**config.mk**
```make
export PLATFORM = asap7
export DESIGN_NAME = sc_level_progress_tracker_flat
export DESIGN_NICKNAME = d
export VERILOG_FILES = /design/src/rtl/sc_level_progress_tracker_if.sv /design/src/rtl/sc_level_progress_tracker.sv /design/src/flat_wrapper.sv
export SDC_FILE = /design/constraint.sdc
export NUM_CORES = 1
export LEC_CHECK = 0
export ABC_AREA = 1
export BUFFER_PORTS_ARGS = -buffer_cell BUFx4_ASAP7_75t_R
export CORE_MARGIN = 1.5
export CORE_UTILIZATION = 30
export CORNER = BC
export CTS_BUF_LIST = BUFx8_ASAP7_75t_R
export DETAILED_ROUTE_END_ITERATION = 7
export GPL_TIMING_DRIVEN = 1
export HOLD_SLACK_MARGIN = 15.0
export SYNTH_ARGS = -nofsm -noshare
export SYNTH_HDL_FRONTEND = slang
export SYNTH_SLANG_ARGS = --single-unit
```
**constraint.sdc**
```tcl
# times in ps, capacitances in fF
create_clock -name SC_LEVEL_PROGRESS_CLOCK_50 -period 230 [get_ports SC_LEVEL_PROGRESS_CLOCK_50]
set_clock_uncertainty 10 [all_clocks]
set_input_delay 23 -clock SC_LEVEL_PROGRESS_CLOCK_50 [delete_from_list [all_inputs] [get_ports SC_LEVEL_PROGRESS_CLOCK_50]]
set_output_delay 23 -clock SC_LEVEL_PROGRESS_CLOCK_50 [all_outputs]
set_load 0.5 [all_outputs]
```
**src/rtl/sc_level_progress_tracker_if.sv**
```systemverilog
// ============================================================================
// Module   : sc_level_progress_tracker_if
// Brief    : Signal bundle between the level state machine / playfield logic
//            and the level progress tracker.
// Revision : 1.0
// ============================================================================
`default_nettype none

interface sc_level_progress_tracker_if #(
  parameter int CURRENT_LEVEDATAWIDTH = 3,
  parameter int PROGRESS_DATAWIDTH    = 5
);
  logic                             SC_LEVEL_PROGRESS_FrogArrived_InLow;
  logic                             SC_LEVEL_PROGRESS_StartCount_In;
  logic                             SC_LEVEL_PROGRESS_LevelFinished_In;
  logic                             SC_LEVEL_PROGRESS_FinishedGame_In;
  logic [CURRENT_LEVEDATAWIDTH-1:0] SC_LEVEL_PROGRESS_CurrentLevel_Out;
  logic [PROGRESS_DATAWIDTH-1:0]    SC_LEVEL_PROGRESS_LvlProgressCount_Out;
  logic                             SC_LEVEL_PROGRESS_GoalReached_Out;

  modport master (
    output SC_LEVEL_PROGRESS_FrogArrived_InLow,
    output SC_LEVEL_PROGRESS_StartCount_In,
    output SC_LEVEL_PROGRESS_LevelFinished_In,
    output SC_LEVEL_PROGRESS_FinishedGame_In,
    input  SC_LEVEL_PROGRESS_CurrentLevel_Out,
    input  SC_LEVEL_PROGRESS_LvlProgressCount_Out,
    input  SC_LEVEL_PROGRESS_GoalReached_Out
  );

  modport slave (
    input  SC_LEVEL_PROGRESS_FrogArrived_InLow,
    input  SC_LEVEL_PROGRESS_StartCount_In,
    input  SC_LEVEL_PROGRESS_LevelFinished_In,
    input  SC_LEVEL_PROGRESS_FinishedGame_In,
    output SC_LEVEL_PROGRESS_CurrentLevel_Out,
    output SC_LEVEL_PROGRESS_LvlProgressCount_Out,
    output SC_LEVEL_PROGRESS_GoalReached_Out
  );
endinterface

`default_nettype wire

```
**src/rtl/sc_level_progress_tracker.sv**
```systemverilog
// ============================================================================
// Module   : sc_level_progress_tracker
// Brief    : Counts frog crossings per level, flags the level goal and
//            advances/freezes the level on state-machine request.
// Revision : 1.0
// ============================================================================
`default_nettype none

module sc_level_progress_tracker #(
  parameter int CURRENT_LEVEDATAWIDTH = 3,
  parameter int PROGRESS_DATAWIDTH    = 5,
  parameter int GOAL_LEVEL_1          = 5,
  parameter int GOAL_LEVEL_2          = 8,
  parameter int GOAL_LEVEL_3          = 12,
  parameter int MAX_LEVEL             = 3
) (
  input wire logic                   SC_LEVEL_PROGRESS_CLOCK_50,
  input wire logic                   SC_LEVEL_PROGRESS_RESET_InHigh,
  sc_level_progress_tracker_if.slave bus
);

  localparam logic [CURRENT_LEVEDATAWIDTH-1:0] c_LVL_0    = '0;
  localparam logic [CURRENT_LEVEDATAWIDTH-1:0] c_LVL_1    = CURRENT_LEVEDATAWIDTH'(1);
  localparam logic [CURRENT_LEVEDATAWIDTH-1:0] c_LVL_2    = CURRENT_LEVEDATAWIDTH'(2);
  localparam logic [CURRENT_LEVEDATAWIDTH-1:0] c_LVL_3    = CURRENT_LEVEDATAWIDTH'(3);
  localparam logic [CURRENT_LEVEDATAWIDTH-1:0] c_LVL_MAX  = CURRENT_LEVEDATAWIDTH'(MAX_LEVEL);
  localparam logic [PROGRESS_DATAWIDTH-1:0]    c_GOAL_1   = PROGRESS_DATAWIDTH'(GOAL_LEVEL_1);
  localparam logic [PROGRESS_DATAWIDTH-1:0]    c_GOAL_2   = PROGRESS_DATAWIDTH'(GOAL_LEVEL_2);
  localparam logic [PROGRESS_DATAWIDTH-1:0]    c_GOAL_3   = PROGRESS_DATAWIDTH'(GOAL_LEVEL_3);
  localparam logic [PROGRESS_DATAWIDTH-1:0]    c_CNT_MAX  = '1;

  typedef enum logic [2:0] {
    ST_IDLE     = 3'd0,
    ST_COUNTING = 3'd1,
    ST_GOAL     = 3'd2,
    ST_ADVANCE  = 3'd3,
    ST_FROZEN   = 3'd4
  } state_t;

  state_t                           r_state,  w_state_nxt;
  logic                             r_arrival;
  logic [CURRENT_LEVEDATAWIDTH-1:0] r_level,  w_level_nxt;
  logic [PROGRESS_DATAWIDTH-1:0]    r_count,  w_count_nxt;
  logic                             r_goal,   w_goal_nxt;
  logic [PROGRESS_DATAWIDTH-1:0]    w_goal_val;
  logic [PROGRESS_DATAWIDTH-1:0]    w_count_inc;
  logic                             w_edge;

  // Falling edge of the active-low arrival line marks one crossing.
  assign w_edge = r_arrival & ~bus.SC_LEVEL_PROGRESS_FrogArrived_InLow;

  always_comb begin
    w_goal_val = c_GOAL_3;
    case (r_level)
      c_LVL_1: w_goal_val = c_GOAL_1;
      c_LVL_2: w_goal_val = c_GOAL_2;
      c_LVL_3: w_goal_val = c_GOAL_3;
      default: w_goal_val = c_GOAL_3;
    endcase
  end

  assign w_count_inc = (r_count == c_CNT_MAX) ? r_count : r_count + 1'b1;

  always_ff @(posedge SC_LEVEL_PROGRESS_CLOCK_50) begin
    if (SC_LEVEL_PROGRESS_RESET_InHigh) begin
      r_state   <= ST_IDLE;
      r_arrival <= 1'b1;
      r_level   <= c_LVL_0;
      r_count   <= '0;
      r_goal    <= 1'b0;
    end else begin
      r_state   <= w_state_nxt;
      r_arrival <= bus.SC_LEVEL_PROGRESS_FrogArrived_InLow;
      r_level   <= w_level_nxt;
      r_count   <= w_count_nxt;
      r_goal    <= w_goal_nxt;
    end
  end

  always_comb begin
    w_state_nxt = r_state;
    w_level_nxt = r_level;
    w_count_nxt = r_count;
    w_goal_nxt  = r_goal;
    if (bus.SC_LEVEL_PROGRESS_FinishedGame_In) begin
      w_state_nxt = ST_FROZEN;
    end else begin
      case (r_state)
        ST_IDLE: begin
          if (bus.SC_LEVEL_PROGRESS_StartCount_In) begin
            w_state_nxt = ST_COUNTING;
            w_level_nxt = (r_level == c_LVL_0) ? c_LVL_1 : r_level;
            w_count_nxt = '0;
          end
        end
        ST_COUNTING: begin
          if (!bus.SC_LEVEL_PROGRESS_StartCount_In) begin
            w_state_nxt = ST_IDLE;
          end else if (w_edge) begin
            w_count_nxt = w_count_inc;
            if (w_count_inc == w_goal_val) begin
              w_state_nxt = ST_GOAL;
              w_goal_nxt  = 1'b1;
            end
          end
        end
        ST_GOAL: begin
          if (bus.SC_LEVEL_PROGRESS_LevelFinished_In) begin
            w_state_nxt = ST_ADVANCE;
          end
        end
        ST_ADVANCE: begin
          w_count_nxt = '0;
          w_goal_nxt  = 1'b0;
          w_level_nxt = r_level + 1'b1;
          w_state_nxt = (r_level == c_LVL_MAX) ? ST_FROZEN : ST_IDLE;
        end
        ST_FROZEN: begin
          w_state_nxt = ST_FROZEN;
        end
        default: begin
          w_state_nxt = ST_IDLE;
        end
      endcase
    end
  end

  assign bus.SC_LEVEL_PROGRESS_CurrentLevel_Out     = r_level;
  assign bus.SC_LEVEL_PROGRESS_LvlProgressCount_Out = r_count;
  assign bus.SC_LEVEL_PROGRESS_GoalReached_Out      = r_goal;

endmodule

`default_nettype wire

```
**src/flat_wrapper.sv**
```systemverilog
// flat-port wrapper written by rule: the top's interface ports become plain ports
module sc_level_progress_tracker_flat 
#(
  parameter int CURRENT_LEVEDATAWIDTH = 3,
  parameter int PROGRESS_DATAWIDTH    = 5,
  parameter int GOAL_LEVEL_1          = 5,
  parameter int GOAL_LEVEL_2          = 8,
  parameter int GOAL_LEVEL_3          = 12,
  parameter int MAX_LEVEL             = 3
)
  (SC_LEVEL_PROGRESS_CLOCK_50, SC_LEVEL_PROGRESS_RESET_InHigh, bus_SC_LEVEL_PROGRESS_FrogArrived_InLow, bus_SC_LEVEL_PROGRESS_StartCount_In, bus_SC_LEVEL_PROGRESS_LevelFinished_In, bus_SC_LEVEL_PROGRESS_FinishedGame_In, bus_SC_LEVEL_PROGRESS_CurrentLevel_Out, bus_SC_LEVEL_PROGRESS_LvlProgressCount_Out, bus_SC_LEVEL_PROGRESS_GoalReached_Out);
  sc_level_progress_tracker_if #(.CURRENT_LEVEDATAWIDTH(CURRENT_LEVEDATAWIDTH), .PROGRESS_DATAWIDTH(PROGRESS_DATAWIDTH)) bus_i ();
  input wire logic SC_LEVEL_PROGRESS_CLOCK_50;
  input wire logic SC_LEVEL_PROGRESS_RESET_InHigh;
  input wire logic [$bits(bus_i.SC_LEVEL_PROGRESS_FrogArrived_InLow)-1:0] bus_SC_LEVEL_PROGRESS_FrogArrived_InLow;
  input wire logic [$bits(bus_i.SC_LEVEL_PROGRESS_StartCount_In)-1:0] bus_SC_LEVEL_PROGRESS_StartCount_In;
  input wire logic [$bits(bus_i.SC_LEVEL_PROGRESS_LevelFinished_In)-1:0] bus_SC_LEVEL_PROGRESS_LevelFinished_In;
  input wire logic [$bits(bus_i.SC_LEVEL_PROGRESS_FinishedGame_In)-1:0] bus_SC_LEVEL_PROGRESS_FinishedGame_In;
  output wire logic [$bits(bus_i.SC_LEVEL_PROGRESS_CurrentLevel_Out)-1:0] bus_SC_LEVEL_PROGRESS_CurrentLevel_Out;
  output wire logic [$bits(bus_i.SC_LEVEL_PROGRESS_LvlProgressCount_Out)-1:0] bus_SC_LEVEL_PROGRESS_LvlProgressCount_Out;
  output wire logic [$bits(bus_i.SC_LEVEL_PROGRESS_GoalReached_Out)-1:0] bus_SC_LEVEL_PROGRESS_GoalReached_Out;
  assign bus_i.SC_LEVEL_PROGRESS_FrogArrived_InLow = bus_SC_LEVEL_PROGRESS_FrogArrived_InLow;
  assign bus_i.SC_LEVEL_PROGRESS_StartCount_In = bus_SC_LEVEL_PROGRESS_StartCount_In;
  assign bus_i.SC_LEVEL_PROGRESS_LevelFinished_In = bus_SC_LEVEL_PROGRESS_LevelFinished_In;
  assign bus_i.SC_LEVEL_PROGRESS_FinishedGame_In = bus_SC_LEVEL_PROGRESS_FinishedGame_In;
  assign bus_SC_LEVEL_PROGRESS_CurrentLevel_Out = bus_i.SC_LEVEL_PROGRESS_CurrentLevel_Out;
  assign bus_SC_LEVEL_PROGRESS_LvlProgressCount_Out = bus_i.SC_LEVEL_PROGRESS_LvlProgressCount_Out;
  assign bus_SC_LEVEL_PROGRESS_GoalReached_Out = bus_i.SC_LEVEL_PROGRESS_GoalReached_Out;
  sc_level_progress_tracker #(.CURRENT_LEVEDATAWIDTH(CURRENT_LEVEDATAWIDTH), .PROGRESS_DATAWIDTH(PROGRESS_DATAWIDTH), .GOAL_LEVEL_1(GOAL_LEVEL_1), .GOAL_LEVEL_2(GOAL_LEVEL_2), .GOAL_LEVEL_3(GOAL_LEVEL_3), .MAX_LEVEL(MAX_LEVEL)) u_core (.SC_LEVEL_PROGRESS_CLOCK_50(SC_LEVEL_PROGRESS_CLOCK_50), .SC_LEVEL_PROGRESS_RESET_InHigh(SC_LEVEL_PROGRESS_RESET_InHigh), .bus(bus_i));
endmodule
```
# Word-level counts from Yosys, hierarchy flattened
# Cells that the tools add are included.
# word_totals
regBits,13
inputBits,6
out_inout_bits,9
word_cells,64
# classes
add_sub_neg,2
n_eq_ne,21
mux,21
bitwise,3
reduce_logical,11
# ops
cell,n
2-to-1 mux 3 bit,9
2-to-1 mux 5 bit,4
case mux 3 bit (5 select lines),1
case mux 5 bit (3 select lines),1
"equality test 3 x 2 -> 1 bit, second input constant",4
AND reduction 4 bit,3
AND reduction 5 bit,2
"!= test 4 x 3 -> 1 bit, second input constant",2
case mux 4 bit (2 select lines),1
"equality test 3 x 1 -> 1 bit, second input constant",2
logical NOT 3 bit,2
"!= test 2 x 1 -> 1 bit, second input constant",3
"!= test 2 bit, second input constant",3
"!= test 3 x 2 -> 1 bit, second input constant",2
"!= test 3 bit, second input constant",2
case mux 3 bit (2 select lines),1
"adder 5 x 1 -> 5 bit, second input constant",1
equality test 5 x 4 -> 1 bit,1
"equality test 5 bit, second input constant",1
nonzero test 2 bit,2
"adder 3 x 1 -> 3 bit, second input constant",1
"equality test 3 bit, second input constant",1
2-to-1 mux 1 bit,3
nonzero test 3 bit,1
other kinds (4),5

# Depth between registers and ports, before layout
# Gate-level depths: netlist of the first run.
# depth
word_depth,8
depth_mapped,10
depth_no_buf,10

# Worst setup path after synthesis of the first run
# No wires, ideal clock.
# synth_timing
path_kind,register -> register
start,reg u_core.r_count[0] (netlist: u_core.bus.SC_LEVEL_PROGRESS_LvlProgressCount_Out[0])
end,reg u_core.r_goal (netlist: u_core.bus.SC_LEVEL_PROGRESS_GoalReached_Out)
setup_ps,15.3
arrival_ps,168.1
t_required_ps,204.7
path_slack_ps,36.7
stages_incl_launch_ff,9
path_buffers,0
period_less_slack_ps,193.3
cell_sequence,DFFHQNx1 > NOR2x2 > NAND3x2 > OAI21x1 > XOR2x2 > INVx2 > NOR2x2 > OAI21x1 > AOI21x1
# synth_between
elab_chain_cells,5
word_cells_on_any_way,6
classes_between,add/sub: 1; eq/ne: 3; mux: 1; reduce/logical: 1
# synth_rtl
element,line,rtl
start: declaration,sc_level_progress_tracker.sv:43,"logic [PROGRESS_DATAWIDTH-1:0] r_count, w_count_nxt;"
start signal: assignment,sc_level_progress_tracker.sv:75,r_count <= w_count_nxt;
adder 5 x 1 -> 5 bit or equality test 5 bit (tied branches),sc_level_progress_tracker.sv:62,assign w_count_inc = (r_count == c_CNT_MAX) ? r_count : r_count + 1'b1;
2-to-1 mux 5 bit *,sc_level_progress_tracker.sv:62,
equality test 5 x 4 -> 1 bit *,sc_level_progress_tracker.sv:101,if (w_count_inc == w_goal_val) begin
!= test 2 x 1 -> 1 bit (no source line) *,n/a,
AND reduction 5 bit (no source line) *,n/a,
end signal: assignment,sc_level_progress_tracker.sv:76,r_goal <= w_goal_nxt;
end: declaration,sc_level_progress_tracker.sv:44,"logic r_goal, w_goal_nxt;"
# Every way passes the cells marked *; elsewhere a longest branch is shown, timed or not.
# A chain may end at the register's enable or synchronous reset.

# Worst setup path after layout of the first run
# layout_timing
start,reg u_core.r_count[0] (netlist: u_core.bus.SC_LEVEL_PROGRESS_LvlProgressCount_Out[0])
end,reg u_core.r_state[1]
# layout_between
elab_chain_cells,5
word_cells_on_any_way,6
classes_between,add/sub: 1; eq/ne: 3; mux: 1; reduce/logical: 1
# layout_rtl
element,line,rtl
adder 5 x 1 -> 5 bit or equality test 5 bit (tied branches),sc_level_progress_tracker.sv:62,
2-to-1 mux 5 bit *,sc_level_progress_tracker.sv:62,
equality test 5 x 4 -> 1 bit *,sc_level_progress_tracker.sv:101,
!= test 3 x 2 -> 1 bit (no source line) *,n/a,
AND reduction 4 bit (no source line) *,n/a,
end signal: assignment,sc_level_progress_tracker.sv:72,r_state <= w_state_nxt;
end: declaration,sc_level_progress_tracker.sv:40,"state_t r_state, w_state_nxt;"
# Marked as above.

==> impl_metrics.json, run 1 <==
{
  "status": "complete, no violations",
  "dp_cells": 179,
  "track_usage": 0.0329,
  "slew_headroom": 0.855,
  "synth_cell_types": 23,
  "initial_core_util": 0.313,
  "syn_inst": 117,
  "cp_max_fo": 6,
  "crit_arrival_ps": 211,
  "synth_top_area_share": 0.281,
  "dp_slack_ps": 29.7,
  "nets": 149,
  "syn-num-nets": 123,
  "multiInputGateArea_um2": 8.38,
  "cts_buffer_depth": 2,
  "h-tree-depth": 1,
  "vias": 949,
  "grt-ovfl-total": 0,
  "rrSetupSlack_ps": 33,
  "worstSetupPathType": "reg -> reg",
  "setup_slack_ps": 33.2,
  "wl_m4_um": 17,
  "avgSynthCellArea_um2": 0.115,
  "fin_crit_ps": 197,
  "grt_pass1_wl_um": 408,
  "finalHoldViolations": 0,
  "fillerInstances": 217,
  "vias_per_cell": 4.99,
  "cap_viol_max_count": 0,
  "rows": 24,
  "p_seq_frac": 0.410,
  "area_growth_pct": 29.0,
  "rsz0062_at_grt": "false",
  "required_ps": 244,
  "design.core.area_um2": 43.0,
  "seq_area_frac_synth": 0.281,
  "fp.dieW_um": 9.70,
  "drt_pass1_iterations": 4,
  "path_depth": 8,
  "fin_util": 0.404,
  "min_path_type": "in -> reg",
  "critPathMostFrequentCell": "NOR2x2",
  "seq_area_um2": 3.79,
  "postRouteAntennaNets": 0,
  "path_cells": "NOR2x2 > NAND3x2 > OAI21x1 > XOR2x2 > INVx2 > NOR2x2 > NAND3x1 > AOI21x1",
  "die_area_um2": 94.1,
  "setup_violations": 0,
  "grt_max_degree": 9,
  "cts_resized": 0,
  "start_kind": "flip-flop",
  "fin_cells": 190,
  "ios": 15,
  "path_buf_inv": 1,
  "slew_viol_final": 0,
  "drt_wl_total_um": 234,
  "gp_congestion": 0.497,
  "dp_hpwl_um": 189,
  "clock.fmax_mhz": 5080,
  "leakagePower_nw": 11.3,
  "die_h_um": 9.70,
  "path_delay_family": "simple AND/OR/NAND/NOR gates",
  "synth_top_area_cell": "DFFHQNx1",
  "switching_power_mw": 0.0569,
  "clock-sinks": 13,
  "slowest_stage": "DFFHQNx1",
  "port-buffer-count": 14,
  "antennaDiodeCount": 0,
  "worst_pin_slew_ps": 46.5,
  "worstSetupEndpointType": "flip-flop",
  "reg2regPathDepth": 8,
  "synth_area_leaders": "DFFHQNx1 28%, AOI21x1 7.8%, AND3x1 7.1%",
  "clock_latency_ps": 33,
  "m2_length_um": 103,
  "m3WireLength_um": 109,
  "fin_setup_tns_ps": 0,
  "clk_pin_slew_ps": 10,
  "worstReg2RegEnd": "u_core.r_state[1]$_SDFFE_PP0P_",
  "crit_end": "u_core.r_state[1]$_SDFFE_PP0P_",
  "p_int_mw": 0.167,
  "clock-root-buffer": "BUFx8",
  "drtIter0Drc": 1,
  "grt_pass1_vias": 932,
  "cp_slowest_stage_delay_ps": 53,
  "fin_crit_sh": 0.856,
  "peakVddDrop_mv": 3.68,
  "swShare": 0.254,
  "ys_ff_latch": 13,
  "drc": 0,
  "netlist_area_um2": 13.5,
  "clkPwrFrac": 0.409,
  "wire_per_inst_um": 1.23,
  "comb_power_share": 0.181,
  "yosysWarnings": 1,
  "cts_buffers": 3,
  "drive_gt1_frac": 0.387,
  "cts_tree": "done",
  "p_per_area_mw_per_mm2": 12900
}
[cells in the mapped netlist (all sizes together)]
master / n
NOR2: 13
OAI21: 5
AND4: 1
AO21: 7
BUF: 1
NAND2: 8
AND3: 13
OA21: 8
OR2: 2
XOR2: 2
INV: 25
DFFHQN: 13
AOI21: 9
AND2: 5
NAND3: 5
[how the worst min path moves through the flow]
stage / start / end / slack, ps / cells past startpoint
after floorplan: SC_LEVEL_PROGRESS_RESET_InHigh / flip-flop / 8 / 1
after global placement: u_core.bus.SC_LEVEL_PROGRESS_GoalReached_Out$_SDFFE_PP0P_ / u_core.bus.SC_LEVEL_PROGRESS_GoalReached_Out$_SDFFE_PP0P_ / 27 / 1
after detailed placement: u_core.bus.SC_LEVEL_PROGRESS_GoalReached_Out$_SDFFE_PP0P_ / u_core.bus.SC_LEVEL_PROGRESS_GoalReached_Out$_SDFFE_PP0P_ / 27 / 1
after CTS: bus_SC_LEVEL_PROGRESS_StartCount_In / u_core.bus.SC_LEVEL_PROGRESS_GoalReached_Out$_SDFFE_PP0P_ / 23 / 5
after global routing: bus_SC_LEVEL_PROGRESS_StartCount_In / u_core.bus.SC_LEVEL_PROGRESS_GoalReached_Out$_SDFFE_PP0P_ / 24 / 5
final: bus_SC_LEVEL_PROGRESS_StartCount_In / u_core.bus.SC_LEVEL_PROGRESS_GoalReached_Out$_SDFFE_PP0P_ / 23 / 5
[cell usage in the layout (no fill, tap or decap), types with 2 or more instances in the layout]
cell type | netlist | routed
OAI21x1 | 5 | 5
AOI21x1 | 9 | 9
NAND2x2 | 2 | 2
DFFHQNx1 | 13 | 13
BUFx8 | 0 | 3
NAND2x1 | 6 | 6
INVx1 | 18 | 19
BUFx4 | 0 | 14
NAND3x1 | 4 | 4
OA21x2 | 8 | 8
AND3x1 | 11 | 11
NOR2x2 | 2 | 2
OR2x2 | 2 | 2
AND2x2 | 5 | 5
AO21x1 | 7 | 7
BUFx2 | 0 | 7
INVx2 | 6 | 6
NOR2x1 | 11 | 11
[power groups by stage]
stage | clock network [mW] | registers, mW | logic, mW
CTS | 0.0930 | 0.0920 | 0.0411
global placement | 0 | 0.0942 | 0.0382
floorplan | 0 | 0.0939 | 0.0305
detailed placement | 0 | 0.0942 | 0.0383
finish | 0.0917 | 0.0920 | 0.0407
global route | 0.0960 | 0.0921 | 0.0428
[cell type report]
cell class,instances,share of cell area
multi-input combinational,78,0.482
sequential,13,0.218
timing repair buffer,22,0.117
tap,48,0.0805
inverter,25,0.0696
clock buffer,3,0.0302
clock inverter,1,0.00252
[through the flow]
stage                     instance area (um^2)  hold WS (ps)  total power [mW]
after floorplan                           13.5          7.73             0.124
after global routing                      17.4          24.5             0.231
after CTS                                 17.4          23.3             0.226
after global placement                    16.3          26.9             0.132
after detailed placement                  16.3          27.3             0.133
final                                     17.4          23.5             0.224
[registers in the layout (all words and copies together), names as in the netlist]
name	count
u_core.bus.SC_LEVEL_PROGRESS_CurrentLevel_Out	3
u_core.bus.SC_LEVEL_PROGRESS_GoalReached_Out	1
u_core.bus.SC_LEVEL_PROGRESS_LvlProgressCount_Out	5
u_core.r_arrival	1
u_core.r_state	3
[layer usage]
| layer | share of wire | vias to the layer above | GRT usage |
|---|---|---|---|
| M1 | - | 420 | - |
| M3 | 0.47 | 39 | 0.0638 |
| M6 | 0 | 0 | 0 |
| M4 | 0.073 | 8 | 0.0155 |
| M5 | 0.017 | 0 | 0.00694 |
| M2 | 0.44 | 482 | 0.0733 |
| M7 | 0 | - | 0 |
[timing repair]
action                                 4_1_cts  5_1_grt
endpoints found under the hold margin        4        0
hold buffers                                 7        0
setup buffers                                0        0
setup endpoints to repair                    0        0
[worst reg2reg max path, delay by kind of cell (launching register included)]
family	cells	stage delay, ps
AOI/OAI and AO/OA	2	22
xor gates and xnor gates	1	29
and+or+nand+nor	4	67
buffers and inverters	1	7
DFF	1	53
[cells by family (layout without fill, tap and decap cells)]
group,count (synthesis),count (layout),synth area share
buffers and inverters,26,51,0.0963
AOI/OAI and AO/OA,29,29,0.227
and+or+nand+nor,47,47,0.370
xor gates and xnor gates,2,2,0.0249
DFF,13,13,0.281
No activity file was read; power rests on OpenSTA's default activity.
==> run 2, diff against run 1 <==
--- a/config.mk
+++ b/config.mk
@@ -7,8 +7,9 @@
 export LEC_CHECK = 0
 export ABC_AREA = 1
 export BUFFER_PORTS_ARGS = -buffer_cell BUFx4_ASAP7_75t_R
+export CORE_ASPECT_RATIO = 2
 export CORE_MARGIN = 1.5
-export CORE_UTILIZATION = 30
+export CORE_UTILIZATION = 40
 export CORNER = BC
 export CTS_BUF_LIST = BUFx8_ASAP7_75t_R
 export DETAILED_ROUTE_END_ITERATION = 7
==> impl_metrics.json, run 2 (same netlist as run 1, synthesis figures left out) <==
{
  "drt_wl_total_um": 257,
  "peakVddDrop_mv": 3.15,
  "power.total_mw": 0.224,
  "fin_crit_sh": 0.853,
  "worstSetupPathType": "reg -> reg",
  "slew_viol_final": 0,
  "antennaDiodeCount": 0,
  "gp_congestion": 0.534,
  "multiInputGateArea_um2": 8.38,
  "clk_pin_slew_ps": 9,
  "die_h_um": 11.2,
  "comb_power_share": 0.183,
  "cts_buffers": 3,
  "dp_hpwl_um": 223,
  "nets": 149,
  "port-buffer-count": 14,
  "design.core.area_um2": 31.7,
  "worst_pin_slew_ps": 44.9,
  "clock-sinks": 13,
  "cp_slowest_stage_delay_ps": 53,
  "crit_arrival_ps": 210,
  "leakagePower_nw": 11.3,
  "clkPwrFrac": 0.407,
  "required_ps": 244,
  "die_area_um2": 79.6,
  "layout_common_cells": "19 x INVx1, 14 x BUFx4, 13 x DFFHQNx1",
  "postCtsSetupRepairBufs": 0,
  "final_area_um2": 17.7,
  "p_per_area_mw_per_mm2": 12700,
  "ios": 15,
  "final_common_cell": "INVx1",
  "drive_gt1_frac": 0.387,
  "dpl_cell_area_um2": 16.6,
  "fin_setup_tns_ps": 0,
  "setup_slack_ps": 33.9,
  "cts_tree": "done",
  "fp.dieW_um": 7.10,
  "initial_core_util": 0.425,
  "h-tree-depth": 1,
  "wire_per_inst_um": 1.29,
  "drt_pass1_iterations": 2,
  "vias_per_cell": 4.89,
  "path_cells": "NOR2x2 > NAND3x2 > OAI21x1 > XOR2x2 > INVx2 > NOR2x2 > NAND3x1 > AOI21x1",
  "p_int_mw": 0.167,
  "cap_viol_max_count": 0,
  "status": "complete, no violations",
  "hold_start": "bus_SC_LEVEL_PROGRESS_FinishedGame_In",
  "drtIter0Drc": 3,
  "cp_max_fo": 6,
  "switching_power_mw": 0.0567,
  "setup_violations": 0,
  "clock.fmax_mhz": 5100,
  "grt-ovfl-total": 0,
  "critPathMostFrequentCell": "NOR2x2",
  "grt_pass1_vias": 992,
  "vias": 977,
  "path_buf_inv": 1,
  "clock_latency_ps": 33,
  "dp_slack_ps": 30.2,
  "fin_crit_ps": 196,
  "postRouteAntennaNets": 0,
  "rsz0062_at_grt": "false",
  "finalHoldViolations": 0,
  "slowest_stage": "DFFHQNx1",
  "area_growth_pct": 31.2,
  "fin_util": 0.557,
  "grt_max_degree": 9,
  "track_usage": 0.0432,
  "swShare": 0.253,
  "p_seq_frac": 0.411,
  "seq_area_um2": 3.79,
  "drc": 0,
  "start_kind": "flip-flop",
  "min_path_type": "in -> reg",
  "worstSetupEndpointType": "flip-flop",
  "grt_pass1_wl_um": 425,
  "fillerInstances": 210,
  "slew_headroom": 0.860,
  "rows": 29,
  "path_delay_family": "simple AND/OR/NAND/NOR gates",
  "largest_register_ff_count": 5,
  "clock-root-buffer": "BUFx8",
  "cts_buffer_depth": 2
}
## run 2: cell counts in the layout (fill, tap and decap cells not counted)
Identical to the previous run, type by type.
## run 2: area by class of cell
cell class	count	area share
Multi-Input combinational cell	78	0.474
Sequential cell	13	0.215
Timing Repair Buffer	22	0.115
Tap cell	58	0.0957
Inverter	25	0.0685
Clock buffer	3	0.0297
Clock inverter	1	0.00248
## run 2: timing repair
item | 4_1_cts | 5_1_grt
gates resized for setup | 0 | 0
hold buffers | 7 | 0
hold endpoints to repair | 4 | 0
## run 2: routing by layer
layer  vias to the layer above  GRT usage  wire length, um
M1                         420          -                -
M2                         516     0.0622               75
M3                          29      0.107              157
M4                          12     0.0153               14
M5                           0     0.0219               10
M6                           0          0                0
M7                           -          0                0
## run 2: worst min-delay path, cell delays in order
cell and delay [ps]:
BUFx2 10, BUFx4 17, INVx1 16, AOI21x1 10
## run 2: power by group through the flow
stage / Combinational (mW) / Sequential [mW] / Clock [mW]
2_1_floorplan: 0.0305 / 0.0939 / 0
3_3_place_gp: 0.0383 / 0.0942 / 0
3_5_place_dp: 0.0385 / 0.0942 / 0
4_1_cts: 0.0412 / 0.0920 / 0.0926
5_1_grt: 0.0430 / 0.0921 / 0.0948
6_report: 0.0410 / 0.0920 / 0.0912
## run 2: stage by stage
step / std cells / hold WS, ps
6_report: 200 / 23.9
5_1_grt: 200 / 25.7
4_1_cts: 200 / 24.1
3_5_place_dp: 189 / 27.7
3_3_place_gp: 189 / 27.5
2_1_floorplan: 117 / 7.73
## run 2: worst paths after layout
kind         slack, ps  cells past startpoint                                                        end
max reg2reg         34                      8                             u_core.r_state[1]$_SDFFE_PP0P_
min reg2reg         29                      1  u_core.bus.SC_LEVEL_PROGRESS_GoalReached_Out$_SDFFE_PP0P_
min                 24                      4                             u_core.r_state[2]$_SDFFE_PP0P_
max                 34                      8                             u_core.r_state[1]$_SDFFE_PP0P_
==> run 3, diff against run 2 <==
--- a/config.mk
+++ b/config.mk
@@ -11,7 +11,6 @@
 export CORE_MARGIN = 1.5
 export CORE_UTILIZATION = 40
 export CORNER = BC
-export CTS_BUF_LIST = BUFx8_ASAP7_75t_R
 export DETAILED_ROUTE_END_ITERATION = 7
 export GPL_TIMING_DRIVEN = 1
 export HOLD_SLACK_MARGIN = 15.0
==> constraint.sdc (replaced) <==
# times in ps, capacitances in fF
create_clock -name SC_LEVEL_PROGRESS_CLOCK_50 -period 230 [get_ports SC_LEVEL_PROGRESS_CLOCK_50]
set_clock_uncertainty 10 [all_clocks]
set_input_delay 46 -clock SC_LEVEL_PROGRESS_CLOCK_50 [delete_from_list [all_inputs] [get_ports SC_LEVEL_PROGRESS_CLOCK_50]]
set_output_delay 46 -clock SC_LEVEL_PROGRESS_CLOCK_50 [all_outputs]
set_load 0.5 [all_outputs]
==> impl_metrics.json, run 3 (same netlist as run 1, synthesis figures left out) <==
{
  "status": "complete, no violations",
  "drive_gt1_frac": 0.363,
  "port-buffer-count": 14,
  "initial_core_util": 0.425,
  "h-tree-depth": 1,
  "ios": 15,
  "antennaDiodeCount": 0,
  "worst_pin_slew_ps": 54.4,
  "cts_tree": "done",
  "clock-root-buffer": "BUFx2",
  "grt_max_degree": 9,
  "leakagePower_nw": 10.6,
  "drc": 0,
  "postRouteAntennaNets": 0,
  "grt_pass1_vias": 1008,
  "drt_pass1_iterations": 2,
  "crit_arrival_ps": 213,
  "finalHoldViolations": 0,
  "fin_cells": 193,
  "drt_wl_total_um": 249,
  "wire_per_inst_um": 1.29,
  "grt_pass1_wl_um": 419,
  "highest_layer": "M5",
  "cts_resized": 0,
  "start_kind": "flip-flop",
  "p_per_area_mw_per_mm2": 10800,
  "m2_length_um": 76,
  "area_growth_pct": 25.3,
  "die_h_um": 11.2,
  "cp_slowest_stage_delay_ps": 56,
  "fp.dieW_um": 7.10,
  "grt-ovfl-total": 0,
  "slew_headroom": 0.830,
  "fin_setup_tns_ps": 0,
  "worstSetupPathType": "reg -> reg",
  "clock-sinks": 13,
  "largest_register_ff_count": 5,
  "design.core.area_um2": 31.7,
  "slew_viol_final": 0,
  "rrSetupSlack_ps": 29,
  "path_cells": "NOR2x2 > NAND3x2 > OAI21x1 > XOR2x2 > INVx2 > NOR2x2 > NAND3x1 > AOI21x1",
  "critPathMostFrequentCell": "NOR2x2",
  "peakVddDrop_mv": 1.84,
  "nets": 142,
  "min_path_type": "in -> reg",
  "m3WireLength_um": 151,
  "cts_buffers": 3,
  "clock_latency_ps": 31,
  "worstSetupEndpointType": "flip-flop",
  "layout_common_cells": "18 x INVx1, 14 x BUFx4, 13 x DFFHQNx1",
  "rows": 29,
  "required_ps": 242,
  "slowest_stage": "DFFHQNx1",
  "clk_pin_slew_ps": 18,
  "fin_crit_ps": 201,
  "wl_m4_um": 12,
  "final_common_cell": "INVx1",
  "fin_util": 0.532,
  "setup_violations": 0,
  "vias": 920,
  "die_area_um2": 79.6,
  "rsz0062_at_grt": "false",
  "vias_per_cell": 4.77,
  "dp_hpwl_um": 221,
  "dp_cells": 189,
  "cts-hold-fix-buffers": 0,
  "cap_viol_max_count": 0,
  "postCtsSetupRepairBufs": 0,
  "fin_crit_sh": 0.872,
  "cp_max_fo": 6,
  "gp_congestion": 0.538,
  "drtIter0Drc": 5,
  "track_usage": 0.0418,
  "clock.fmax_mhz": 4990,
  "cts_buffer_depth": 2
}
-- run 3: power breakdown --
part,switching [mW],internal (mW),leakage (nW),total (mW)
Clock,0.0290,0.0232,0.174,0.0522
Combinational,0.0213,0.0174,8.28,0.0387
Sequential,0.00350,0.0876,2.11,0.0911
-- run 3: stage by stage --
stage	setup slack [ps]	hold slack, ps	power, mW	instance area (um^2)
after CTS	30.5	15.6	0.183	16.9
after detailed placement	28.2	27.5	0.133	16.6
after global routing	24.5	15.8	0.187	16.9
after global placement	30.5	27.4	0.133	16.6
after floorplan	36.7	25.1	0.124	13.5
final	29.4	15.5	0.182	16.9
-- run 3: path summary, 6_finish.rpt --
kind,endpoint,cells past startpoint,from
max,u_core.r_state[1]$_SDFFE_PP0P_,8,flip-flop
min,flip-flop,2,SC_LEVEL_PROGRESS_RESET_InHigh
max reg2reg,u_core.r_state[1]$_SDFFE_PP0P_,8,flip-flop
min reg2reg,u_core.bus.SC_LEVEL_PROGRESS_GoalReached_Out$_SDFFE_PP0P_,1,u_core.bus.SC_LEVEL_PROGRESS_GoalReached_Out$_SDFFE_PP0P_
-- run 3: layout make-up --
class	count	area, um^2
repair buffers	15	1.52
multi-input cells	78	8.38
flip-flops and latches	13	3.79
clock buffers	4	0.292
inverters	25	1.21
fillers	196	14.8
well taps	58	1.69
-- run 3: routing by layer --
| layer | vias to the layer above | global-route usage |
|---|---|---|
| M7 | - | 0 |
| M6 | 0 | 0 |
| M5 | 0 | 0.0187 |
| M4 | 11 | 0.0127 |
| M3 | 27 | 0.103 |
| M2 | 476 | 0.0641 |
| M1 | 406 | - |
-- run 3: worst max-delay path, delay by kind of cell (launching register included) --
family,cells,cell delay [ps]
buf+inv,1,7
compound gates,2,22
xor+xnor,1,30
simple gates,4,65
flops,1,56
